**src/rtl/jc_pkg.sv**
```systemverilog
// Shared types and constants for the Johnson-ring slot scheduler.
// Slot geometry defaults, FSM state encoding and the reset ownership map.
package jc_pkg;

  typedef enum logic [1:0] {
    IDLE  = 2'd0,
    SCAN  = 2'd1,
    GRANT = 2'd2
  } jc_state_e;

  localparam int STAGES_DFLT = 5;
  localparam int NSLOTS      = 2 * STAGES_DFLT;
  localparam int SLOT_W      = 4;
  localparam int OWN_W       = 3;

  // Reset ownership: requesters take slots round-robin.
  function automatic logic [OWN_W-1:0] default_owner(input int idx, input int n_req);
    default_owner = OWN_W'(idx % n_req);
  endfunction

endpackage

```
**src/rtl/jc_ring.sv**
```systemverilog
// Johnson-counter slot ring: advances one step per adv, decodes the slot index.
// Illegal codes are flagged (legal=0) and replaced by 00000 on the next clock.
module jc_ring
  import jc_pkg::*;
#(
  parameter int STAGES = STAGES_DFLT
) (
  input  logic              clk,
  input  logic              rst,
  input  logic              adv,
  output logic [STAGES-1:0] jstate,
  output logic [SLOT_W-1:0] slot,
  output logic              legal
);

  logic [STAGES-1:0] jq;
  logic [STAGES-1:0] jinc;
  logic [STAGES-1:0] jinv;
  logic [STAGES-1:0] jinv_inc;
  logic [SLOT_W-1:0] ones;

  // Legal codes are 0*1* (filling) or 1*0* (draining): a single run of ones
  // anchored at one end, so x & (x+1) clears for one of x or ~x.
  always_comb begin
    jinc     = jq + STAGES'(1);
    jinv     = ~jq;
    jinv_inc = jinv + STAGES'(1);
    legal    = ((jq & jinc) == '0) || ((jinv & jinv_inc) == '0);
    ones     = SLOT_W'($countones(jq));
    slot     = jq[STAGES-1] ? (SLOT_W'(2 * STAGES) - ones) : ones;
  end

  always_ff @(posedge clk or negedge rst) begin
    if (!rst) begin
      jq <= '0;
    end else if (!legal) begin
      jq <= '0;
    end else if (adv) begin
      jq <= {jq[STAGES-2:0], ~jq[STAGES-1]};
    end
  end

  assign jstate = jq;

endmodule

```
**src/rtl/jc_slot_sched.sv**
```systemverilog
// Slot scheduler: grants the shared resource to each slot's owner; gnt 1 cycle after req is seen in SCAN.
// Grant held until done or HOLD_MAX cycles; JC_WORK_CONSERVE_EN lends an idle owner's slot to the next requester.
module jc_slot_sched
  import jc_pkg::*;
#(
  parameter int N_REQ    = 4,
  parameter int STAGES   = STAGES_DFLT,
  parameter int HOLD_MAX = 8
) (
  input  logic              clk,
  input  logic              rst,
  input  logic              en,
  input  logic              cfg_we,
  input  logic [SLOT_W-1:0] cfg_slot,
  input  logic [OWN_W-1:0]  cfg_owner,
  input  logic [N_REQ-1:0]  req,
  input  logic [N_REQ-1:0]  done,
  output logic [N_REQ-1:0]  gnt,
  output logic [SLOT_W-1:0] slot,
  output logic [STAGES-1:0] jstate,
  output logic              busy,
  output logic              timeout
);

  localparam int NS = 2 * STAGES;
  localparam int HW = (HOLD_MAX > 1) ? $clog2(HOLD_MAX) : 1;

  jc_state_e          st;
  logic [OWN_W-1:0]   own [NS];
  logic [OWN_W-1:0]   cur_own;
  logic [OWN_W-1:0]   pick;
  logic [OWN_W-1:0]   sel_own;
  logic [N_REQ-1:0]   own_oh;
  logic [HW-1:0]      hold;
  logic               legal;
  logic               hit;
  logic               wc_hit;
  logic               done_g;
  logic               release_g;
  logic               adv;

  jc_ring #(.STAGES(STAGES)) u_ring (
    .clk    (clk),
    .rst    (rst),
    .adv    (adv),
    .jstate (jstate),
    .slot   (slot),
    .legal  (legal)
  );

  always_comb begin
    cur_own = (int'(slot) < NS) ? own[slot] : '0;
    own_oh  = N_REQ'(1) << cur_own;
    hit     = |(req & own_oh);
  end

`ifdef JC_WORK_CONSERVE_EN
  logic [2*N_REQ-1:0] req2;

  // Rotate so bit i is requester owner+i; the lowest set offset wins.
  always_comb begin
    req2   = {req, req} >> cur_own;
    wc_hit = 1'b0;
    pick   = cur_own;
    for (int i = N_REQ - 1; i >= 1; i--) begin
      if (req2[i]) begin
        wc_hit = 1'b1;
        pick   = OWN_W'((int'(cur_own) + i) % N_REQ);
      end
    end
  end
`else
  assign wc_hit = 1'b0;
  assign pick   = cur_own;
`endif

  assign sel_own   = hit ? cur_own : pick;
  assign done_g    = |(done & gnt);
  assign release_g = (st == GRANT) && (done_g || (hold == HW'(HOLD_MAX - 1)));
  assign busy      = (st == GRANT);

  always_comb begin
    adv = 1'b0;
    case (st)
      SCAN:    adv = en && legal && !hit && !wc_hit;
      GRANT:   adv = release_g;
      default: adv = 1'b0;
    endcase
  end

  always_ff @(posedge clk or negedge rst) begin
    if (!rst) begin
      st      <= IDLE;
      gnt     <= '0;
      hold    <= '0;
      timeout <= 1'b0;
    end else begin
      timeout <= 1'b0;
      case (st)
        IDLE: begin
          if (en) st <= SCAN;
        end
        SCAN: begin
          if (!en) begin
            st <= IDLE;
          end else if (legal && (hit || wc_hit)) begin
            gnt  <= N_REQ'(1) << sel_own;
            hold <= '0;
            st   <= GRANT;
          end
        end
        GRANT: begin
          if (release_g) begin
            gnt     <= '0;
            timeout <= !done_g;
            st      <= en ? SCAN : IDLE;
          end else begin
            hold <= hold + HW'(1);
          end
        end
        default: st <= IDLE;
      endcase
    end
  end

  always_ff @(posedge clk or negedge rst) begin
    if (!rst) begin
      for (int i = 0; i < NS; i++) own[i] <= default_owner(i, N_REQ);
    end else if (cfg_we && (int'(cfg_slot) < NS) && (int'(cfg_owner) < N_REQ)) begin
      own[cfg_slot] <= cfg_owner;
    end
  end

endmodule

```
**config.mk**
```make
export PLATFORM = asap7
export DESIGN_NAME = jc_slot_sched
export DESIGN_NICKNAME = d
export VERILOG_FILES = /design/src/rtl/jc_pkg.sv /design/src/rtl/jc_ring.sv /design/src/rtl/jc_slot_sched.sv
export SDC_FILE = /design/constraint.sdc
export NUM_CORES = 1
export LEC_CHECK = 0
export BUFFER_PORTS_ARGS = -buffer_cell BUFx2_ASAP7_75t_R
export CORE_ASPECT_RATIO = 0.8
export CORE_UTILIZATION = 50
export CORNER = TC
export DETAILED_ROUTE_END_ITERATION = 7
export GPL_TIMING_DRIVEN = 0
export HOLD_SLACK_MARGIN = 12.0
export PLACE_DENSITY = 0.75
export SLEW_MARGIN = 30
export SYNTH_ARGS = -nofsm -noshare
export SYNTH_HDL_FRONTEND = slang
export SYNTH_SLANG_ARGS = --single-unit
```
**constraint.sdc**
```tcl
# times in ps, capacitances in fF
create_clock -name clk -period 1658 [get_ports clk]
set_input_delay 165.8 -clock clk [delete_from_list [all_inputs] [get_ports clk]]
set_output_delay 165.8 -clock clk [all_outputs]
set_load 2 [all_outputs]
```
==> results of run 1 <==
-- metrics by stage --
step | power [uW] | instances | hold WS [ps] | area, um2
floorplan | 145 | 353 | 56.8 | 44.8
global placement | 161 | 443 | 58.7 | 48.7
detailed placement | 163 | 443 | 59.6 | 48.7
CTS | 178 | 451 | 58.4 | 49.3
global route | 185 | 453 | 60.3 | 49.8
finish | 178 | 453 | 58.1 | 49.8
-- final timing paths --
check                           to  cells after the start  slack, ps             start
setup / recovery            gnt[0]                     13       1045  u_ring.jstate[2]
hold / removal             hold[2]                      1         58           hold[2]
setup reg to reg            gnt[0]                     13       1045  u_ring.jstate[2]
hold reg to reg            hold[2]                      1         58           hold[2]
max in group asynchronous   own[0]                      3       1444               rst
min in group asynchronous  hold[1]                      1        104               rst
-- kinds of logic after synthesis --
group	Yosys count	share of synthesized area [%]
AOI/OAI and AO/OA	90	25.6
xor gates and xnor gates	4	1.53
adders and majority gates	1	0.477
buffers and inverters	48	6.36
DFF	45	39.8
other	1	0.102
and+or+nand+nor	120	26.1
-- placed cells by master, fill, tap and decap left out, drive strengths merged --
cell / instances
OR4: 1
AO31: 2
AND2: 34
AND4: 6
AO22: 1
OA31: 3
AOI221: 7
AO221: 4
OR3: 9
INV: 33
OR2: 4
OAI21: 6
DFFASRHQN: 45
AND3: 9
AOI21: 6
NAND3: 3
AO211: 2
AOI22: 1
OA21: 14
OR5: 6
FA: 1
NAND2: 23
AND5: 4
AO21: 31
OAI22: 1
XOR2: 3
OA211: 2
TIEHI: 45
NOR2: 21
AO32: 10
XNOR2: 1
BUF: 55
-- flip-flops by register name (all words and copies together), names as in the netlist --
name,cells
gnt,4
own,30
hold,3
u_ring.jstate,5
st,2
timeout,1
-- metal layers --
metal | vias to the layer above | global-route usage (%) | share of wire [%]
M7 | - | 0 | 0
M6 | 0 | 0 | 0
M5 | 0 | 1.80 | 2.7
M4 | 32 | 2.63 | 10
M3 | 220 | 15.8 | 46
M2 | 1710 | 20.4 | 41
M1 | 1205 | - | -
-- power by group through the flow --
stage | registers, uW | clock network (uW) | logic, uW
6_report | 43.1 | 15.0 | 120
5_1_grt | 43.4 | 15.8 | 125
4_1_cts | 43.0 | 15.1 | 120
3_5_place_dp | 44.0 | 0 | 119
3_3_place_gp | 43.9 | 0 | 118
2_1_floorplan | 43.2 | 0 | 102
-- final cells by class --
class,count,area [um2]
fillers,457,33.8
multi-input cells,215,23.0
flip-flops and latches,45,17.1
repair buffers,32,2.65
tie cells,45,1.97
well taps,60,1.75
inverters,32,1.41
plain buffers,16,1.31
clock buffers,7,0.510
clock inverters,1,0.0875
-- critical path, stage by stage, from the launching register on --
cell and delay, ps:
DFFASRHQNx1 79, BUFx2 43, XOR2x2 43, FAx1 39, BUFx2 41, INVx1 28
BUFx2 41, AO21x1 27, OR5x1 50, AO31x2 31, AO21x1 29, AO32x1 41
OR5x1 70, AO32x1 42
==> results.toml, run 1 <==
[detailed_routing]
wl_m2_um = 340
wl_m4_um = 85
route.detailed.drc = 0
wl_um = 839
vias_per_cell = 6.99
route.m3.wl_um = 389
drt-wirelength-per-cell_um = 1.85
via_count = 3167
firstDrtPassIters = 4
drt_iter0_markers = 46
postRouteAntennaNets = 0

[placement]
dp_hpwl_um = 628
post-place-ws_ps = 1056
io_buffers = 30
gp_congestion = 0.560

[layout]
antenna-diode-count = 0
drive_gt1_share_pct = 31.0
finalCoreUtilization_pct = 59.6
area_delta_synth_final_pct = 16.2
fin_nets = 412

[floorplan]
rows = 30
fp.dieW_um = 12.3
ios = 34
initial_core_util_pct = 51.3
core_area_um2 = 83.5
die_h_um = 10.3
die_area_um2 = 127

[worst_setup_path]
worstPathArrival_ps = 666
path_class = "flop to flop"
critPathMaxFanout = 10
required_ps = 1711
cp-end-kind = "flop"
crit_path_start_kind = "flop"

[clocking]
cts_setup_buffers = 0
clock_latency_ps = 58
clk_pin_slew_ps = 43
htreeDepth = 2
numCtsBuffers = 5
cts.sinks = 45
clock_tree.root_cell = "BUFx2"
post_cts_resized = 0
cts_hold_buffers = 0
cts_tree = "built"
clock_path_buffers = 2

[synth]
synth_largest_area_cell = "DFFASRHQNx1"
synth_flop_cell = "DFFASRHQNx1"
ys_warn_count = 1
synth.distinct_cells = 35
synth_cells = 309
postSynthAreaPerCell_um2 = 0.139
synth_most_common_cell = "DFFASRHQNx1"
synth.top_cell.area_share_pct = 39.8
ys_top_cells_by_area = "DFFASRHQNx1, AND2x2, AO21x1, NAND2x1, NOR2x1"
netlist_area_um2 = 42.8
synth-seq-cells = 45
synth_seq_area_share_pct = 39.8
async_flop_share_pct = 100
synthTopCellsByCount = "DFFASRHQNx1, AND2x2, AO21x1, INVx1, NAND2x1"

[power_and_ir_drop]
p_comb_share_pct = 67.4
power-per-cell-area_mw_per_mm2 = 3570
vdd_drop_max_v = 0.00131
p_int_uw = 97.5
leakagePower_uw = 0.0341
pwr-share-clk_pct = 8.4
seq_power_share_pct = 24.2
p_sw_uw = 80.3
switching_share_pct = 45.2

[timing]
worst_slack_ps = 1045
finalCritPeriodShare_pct = 37.0
finClkSkew_ps = 5.98
worst_pin_slew_ps = 71.7
rsz0062_at_grt = "no"
finalHoldViolCount = 0
setup-tns-final_ps = 0
setup_viol = 0
slew_viol_final = 0
fin_crit_ps = 613
slew_headroom_pct = 77.6
fmax_mhz = 1630

[min_path]
hold_path.class = "flop to flop"

[global_route]
grtUsageTotal_pct = 8.29
grt_pass1_vias = 2931
grt_pass1_wl_um = 1380
grt_max_degree = 46
gr-total-overflow = 0

[run]
cap_violations = 0

[outcome]
status = "complete, no violations"
Note: power is estimated with default switching activity, not from simulation.
==> run 2: changes to the inputs <==
--- a/config.mk
+++ b/config.mk
@@ -5,6 +5,7 @@
 export SDC_FILE = /design/constraint.sdc
 export NUM_CORES = 1
 export LEC_CHECK = 0
+export ABC_AREA = 1
 export BUFFER_PORTS_ARGS = -buffer_cell BUFx2_ASAP7_75t_R
 export CORE_ASPECT_RATIO = 0.8
 export CORE_UTILIZATION = 50
@@ -12,7 +13,7 @@
 export DETAILED_ROUTE_END_ITERATION = 7
 export GPL_TIMING_DRIVEN = 0
 export HOLD_SLACK_MARGIN = 12.0
-export PLACE_DENSITY = 0.75
+export PLACE_DENSITY = 0.78
 export SLEW_MARGIN = 30
 export SYNTH_ARGS = -nofsm -noshare
 export SYNTH_HDL_FRONTEND = slang
==> constraint.sdc (replaced) <==
# times in ps, capacitances in fF
create_clock -name clk -period 545 [get_ports clk]
set_input_delay 54.5 -clock clk [delete_from_list [all_inputs] [get_ports clk]]
set_output_delay 54.5 -clock clk [all_outputs]
set_load 2 [all_outputs]
==> run 2 against run 1 <==
Net effect: clock skew up 1.9 ps; non-clock buffer count rose by 21; core utilization up 3.4 points.
==> results.toml, run 2 <==
[timing]
finalCritPeriodShare_pct = 97.2
slew_viol_final = 0
finalHoldViolCount = 0
hold_ws_ps = 15.4
rsz0062_at_grt = "yes"
setup-tns-final_ps = 0
setup_viol = 0
finClkSkew_ps = 7.84
slew_headroom_pct = 75.5
fmax_mhz = 1890
worst_pin_slew_ps = 78.5
fin_crit_ps = 530

[worst_setup_path]
r2r_cells = 19
path_class = "flop to flop"
worst-r2r-setup-slack_ps = 15
reg2reg_to = "gnt[3]"
critPathMaxStageDelay_ps = 69
worstPathArrival_ps = 573
cp_num_buf_inv = 4
cp-end-kind = "flop"
crit_path_start_kind = "flop"
slowest_stage = "DFFASRHQNx1"
crit_family = "simple AND/OR/NAND/NOR gates"
critPathMaxFanout = 8
crit_chain = "BUFx6f -> XOR2x2 -> FAx1 -> BUFx3 -> BUFx6f -> AND2x4 -> AO21x1 -> OA21x2 -> NOR2x1 -> NOR2x1 -> AOI21x1 -> NOR2x2 -> NAND3x1 -> AND2x2 -> AOI21x1 -> AOI21x1 -> BUFx6f -> OAI21x1 -> NAND2x1"
required_ps = 588
reg2reg_from = "u_ring.jstate[3]"

[synth]
synthTopCellsByCount = "NOR2x1, DFFASRHQNx1, AO21x1, INVx1, AND2x2"
ys_warn_count = 1
synth.top_cell.area_share_pct = 40.5
synth_most_common_cell = "NOR2x1"
netlist_area_um2 = 42.1
synth.distinct_cells = 28
synth_largest_area_cell = "DFFASRHQNx1"
synth_flop_cell = "DFFASRHQNx1"
postSynthAreaPerCell_um2 = 0.134
synth_cells = 313
synth_seq_area_share_pct = 40.5
synth-seq-cells = 45
ys_top_cells_by_area = "DFFASRHQNx1, NOR2x1, AO21x1, OAI21x1, AND2x2"
async_flop_share_pct = 100

[global_route]
grt_pass1_vias = 2661
grt_use_m3_pct = 15.0
use_m4_pct = 2.62
grt_use_m2_pct = 16.8
grt_pass1_wl_um = 1190
grtUsageTotal_pct = 7.39
gr-total-overflow = 0
grt_max_degree = 46
grt.busiest_layer = "M2"

[placement]
dp_hpwl_um = 544
gp_congestion = 0.554
io_buffers = 31

[clocking]
cts.sinks = 45
htreeDepth = 2
clk_pin_slew_ps = 47
clock_tree.root_cell = "BUFx2"
clock_path_buffers = 2
cts_tree = "built"
clock_latency_ps = 60
numCtsBuffers = 5

[power_and_ir_drop]
power-per-cell-area_mw_per_mm2 = 14800
leakagePower_uw = 0.0367
p_comb_share_pct = 75.7
vdd_drop_max_v = 0.00817
p_sw_uw = 368
seq_power_share_pct = 17.9
p_int_uw = 402
total_power_uw = 770
switching_share_pct = 47.8
pwr-share-clk_pct = 6.4

[outcome]
status = "complete, no violations"

[detailed_routing]
drt-wirelength-per-cell_um = 1.52
via_count = 2964
drt_iter0_markers = 42
route.m3.wl_um = 374
wl_um = 737
vias_per_cell = 6.12
route.detailed.drc = 0
postRouteAntennaNets = 0
wl_m2_um = 300
firstDrtPassIters = 4
wl_m4_um = 46

[layout]
regArea_um2 = 17.1
nFillCells = 445
fin_nets = 443
multi_input_area_um2 = 22.4
most-common-layout-cells = "NOR2x1, DFFASRHQNx1, TIEHIx1"
drive_gt1_share_pct = 30.0
area_delta_synth_final_pct = 23.7
largest_reg_flops = 30
antenna-diode-count = 0
regMostFlops = "own"
final_common_cell = "NOR2x1"

[min_path]
hold_path.class = "primary input to asynchronous set/reset pin"

[run]
cap_violations = 0

[floorplan]
initial_core_util_pct = 50.9
die_h_um = 10.2
die_area_um2 = 125
ios = 34
core_area_um2 = 82.7
fp.dieW_um = 12.3
rows = 30
run 2: stage by stage:
step | worst slack (ps) | instance area [um2] | utilization [%] | cells
5_1_grt | -3.41 | 52.1 | 63.0 | 484
3_5_place_dp | -27.5 | 48.0 | 58.1 | 448
3_3_place_gp | -26.8 | 48.0 | 58.1 | 448
4_1_cts | 4.56 | 49.4 | 59.7 | 460
2_1_floorplan | 7.78 | 44.0 | - | 357
6_report | 15.3 | 52.1 | 63.0 | 484
run 2: area by class of cell:
type	count	share of cell area, %
clock buffers	5	0.700
repair buffers	58	9.72
tie cells	45	3.78
plain buffers	11	2.30
flip-flops and latches	45	32.8
inverters	38	3.39
clock inverters	3	0.980
well taps	60	3.36
multi-input cells	219	43.0
run 2: layer usage:
layer  vias up  part of all wire (%)
M7           -                     0
M6           0                     0
M5           0                   2.2
M4          19                   6.2
M3         112                    51
M2        1647                    41
M1        1186                     -
run 2: power groups by stage:
stage                     clock network, uW  registers, uW  logic [uW]
after floorplan                           0            139         447
after global placement                    0            141         504
after detailed placement                  0            141         509
after CTS                              50.0            138         529
after global routing                   52.7            139         607
final                                  49.3            138         582
run 2: logic make-up after synthesis:
kind of cell    after synthesis  share of synthesized area, %
compound gates               86                          21.2
xor+xnor                      6                          2.32
flops                        45                          40.5
other cells                   1                         0.104
simple gates                125                          28.6
buf+inv                      49                          6.75
fa+ha+maj                     1                         0.485
run 2: what timing repair did:
| action | in CTS | in global routing |
|---|---|---|
| gates cloned | 1 | 0 |
| pin swaps | 2 | 10 |
| endpoints found under the setup margin | 12 | 12 |
| setup buffers | 3 | 20 |
| hold buffers | 0 | 2 |
| hold endpoints to repair | 0 | 10 |
| gates resized for setup | 2 | 8 |
run 2: worst max-delay path by stage:
stage,end,slack (ps),startpoint,depth (start not counted)
after floorplan,u_ring.jstate[0],8,u_ring.jstate[4],17
after global placement,hold[2],-27,u_ring.jstate[4],17
after detailed placement,u_ring.jstate[0],-27,u_ring.jstate[4],17
after CTS,gnt[3],5,u_ring.jstate[1],18
after global routing,gnt[3],-3,u_ring.jstate[3],18
final,gnt[3],15,u_ring.jstate[3],19
run 2: worst register-to-register path, stage delays in order (launching register included):
cell	delay [ps]
DFFASRHQNx1	69
BUFx6f	24
XOR2x2	38
FAx1	56
BUFx3	34
BUFx6f	22
AND2x4	21
AO21x1	21
OA21x2	27
NOR2x1	14
NOR2x1	15
AOI21x1	17
NOR2x2	20
NAND3x1	24
AND2x2	27
AOI21x1	11
AOI21x1	23
BUFx6f	26
OAI21x1	11
NAND2x1	14
==> run 3: changes to the inputs <==
--- a/config.mk
+++ b/config.mk
@@ -7,11 +7,10 @@
 export LEC_CHECK = 0
 export ABC_AREA = 1
 export BUFFER_PORTS_ARGS = -buffer_cell BUFx2_ASAP7_75t_R
-export CORE_ASPECT_RATIO = 0.8
+export CORE_ASPECT_RATIO = 1.25
 export CORE_UTILIZATION = 50
 export CORNER = TC
 export DETAILED_ROUTE_END_ITERATION = 7
-export GPL_TIMING_DRIVEN = 0
 export HOLD_SLACK_MARGIN = 12.0
 export PLACE_DENSITY = 0.78
 export SLEW_MARGIN = 30
==> run 3 against run 2 <==
Net effect: critical path depth shrank 1; first-iteration DRC count fell by 40%; total power decreased by 9.0%; sequential power about the same; clock skew shrank 1.9 ps; via count is 5.3% lower; routed wire length is 1.5% lower; global-route usage rose by 0.20 points.
==> results.toml, run 3 (synthesis gave the netlist of run 2 again) <==
[layout]
antenna-diode-count = 0
regMostFlops = "own"
layout.cells.non_filler = 474
area_delta_synth_final_pct = 18.1
nFillCells = 467
final_common_cell = "NOR2x1"
drive_gt1_share_pct = 25.8
fin_nets = 419
most-common-layout-cells = "NOR2x1, DFFASRHQNx1, TIEHIx1"
largest_reg_flops = 30

[detailed_routing]
via_count = 2808
route.detailed.drc = 0
postRouteAntennaNets = 0
route.m3.wl_um = 407
wl_m4_um = 59
vias_per_cell = 5.92
wl_m2_um = 247
drt_iter0_markers = 25
firstDrtPassIters = 4
wl_um = 726
drt-wirelength-per-cell_um = 1.53
highest_layer = "M5"

[global_route]
grt_max_degree = 46
grt_pass1_wl_um = 1220
gr-total-overflow = 0
grtUsageTotal_pct = 7.58
grt_pass1_vias = 2773

[worst_setup_path]
critPathMaxFanout = 18
crit_path_start_kind = "flop"
path_class = "flop to flop"
critPathMaxStageDelay_ps = 73
worstPathArrival_ps = 566
slowest_stage = "DFFASRHQNx1"
cp-end-kind = "flop"
cpMostUsedCell = "AOI21x1"
crit_chain = "XOR2x2 -> FAx1 -> BUFx3 -> BUFx3 -> AND2x2 -> AOI21x1 -> NAND2x1 -> OA21x2 -> NOR2x1 -> NOR2x1 -> AOI21x1 -> NOR2x2 -> NAND3x1 -> NAND2x1 -> NOR2x1 -> AOI21x1 -> AOI21x1 -> AOI21x1"
required_ps = 588

[placement]
gp_congestion = 0.522
dp.cells = 461
dp_hpwl_um = 586
post-place-ws_ps = 22.0
io_buffers = 33

[clocking]
htreeDepth = 2
clock_tree.root_cell = "BUFx2"
cts.sinks = 45
clock_latency_ps = 58
numCtsBuffers = 5
post_cts_resized = 0
clk_pin_slew_ps = 45
cts_tree = "built"
clock_path_buffers = 2

[timing]
setup-tns-final_ps = 0
finalHoldViolCount = 0
fin_crit_ps = 522
finClkSkew_ps = 5.90
slew_viol_final = 0
fmax_mhz = 1910
worst_pin_slew_ps = 94.2
setup_viol = 0
finalCritPeriodShare_pct = 95.9
worst_slack_ps = 22.6
rsz0062_at_grt = "no"
slew_headroom_pct = 70.6
hold_ws_ps = 17.3

[power_and_ir_drop]
total_power_uw = 700
p_int_uw = 358
power-per-cell-area_mw_per_mm2 = 14100
leakagePower_uw = 0.0326
switching_share_pct = 48.8
p_comb_share_pct = 72.3
pwr-share-clk_pct = 7.7
p_sw_uw = 342
seq_power_share_pct = 20.0
vdd_drop_max_v = 0.00428

[floorplan]
die_area_um2 = 125
rows = 37
die_h_um = 12.3
fp.dieW_um = 10.2
core_area_um2 = 81.5
initial_core_util_pct = 51.7
ios = 34

[min_path]
hold_path.class = "primary input to asynchronous set/reset pin"

[outcome]
status = "complete, no violations"

[run]
cap_violations = 0
[run 3: cell types whose count changed in the layout (fill, tap and decap cells not counted), sizes merged]
| cell | change |
|---|---|
| AOI21 | -1 |
| BUF | -22 |
| CKINVDC | -1 |
[run 3: path summary, 6_finish.rpt]
check / from / endpoint / slack [ps] / cells past startpoint
min reg2reg: hold[2] / hold[2] / 57 / 1
max reg2reg: u_ring.jstate[0] / u_ring.jstate[0] / 23 / 18
max: u_ring.jstate[0] / u_ring.jstate[0] / 23 / 18
min in group clk: cfg_owner[1] / own[16] / 25 / 2
max in group asynchronous: rst / own[22] / 457 / 4
min: rst / own[2] / 17 / 3
[run 3: worst max-delay path: cells and delay by family, from the launching register on]
kind	cells	cell delay, ps
adder cells (fa/ha/maj)	1	43
AND/OR/NAND/NOR	8	143
flip-flops	1	73
AO/OA/AOI/OAI	6	137
buffers and inverters	2	62
XOR/XNOR	1	45
[run 3: cell type report]
class,instances,area (um2),area share [%]
Clock buffer,6,0.569,1.14
Timing Repair Buffer,46,3.86,7.77
Tie cell,45,1.97,3.96
Clock inverter,2,0.204,0.411
Tap cell,74,2.16,4.34
Inverter,38,1.75,3.52
Sequential cell,45,17.1,34.3
Multi-Input combinational cell,218,22.1,44.5
[run 3: metal layers]
metal  global-route usage (%)  up-vias
M7                          0        -
M6                          0        0
M5                       1.67        0
M4                       2.38       13
M3                       17.5      111
M2                       15.0     1548
M1                          -     1136
[run 3: repair_timing]
item,CTS,global route
hold buffers,0,2
endpoints found under the setup margin,0,1
hold endpoints to repair,0,11
setup buffers,0,1
[run 3: through the flow]
step                      util, %  cell area [um2]
after global routing         61.0             49.7
after global placement       59.2             48.2
after floorplan                 -             44.0
after detailed placement     59.2             48.2
after CTS                    60.1             49.0
final                        61.0             49.7
[run 3: power groups by stage]
stage | logic, uW | registers (uW) | clock network (uW)
finish | 506 | 140 | 53.6
global route | 533 | 142 | 57.5
CTS | 506 | 140 | 55.0
detailed placement | 504 | 143 | 0
global placement | 499 | 143 | 0
floorplan | 447 | 139 | 0
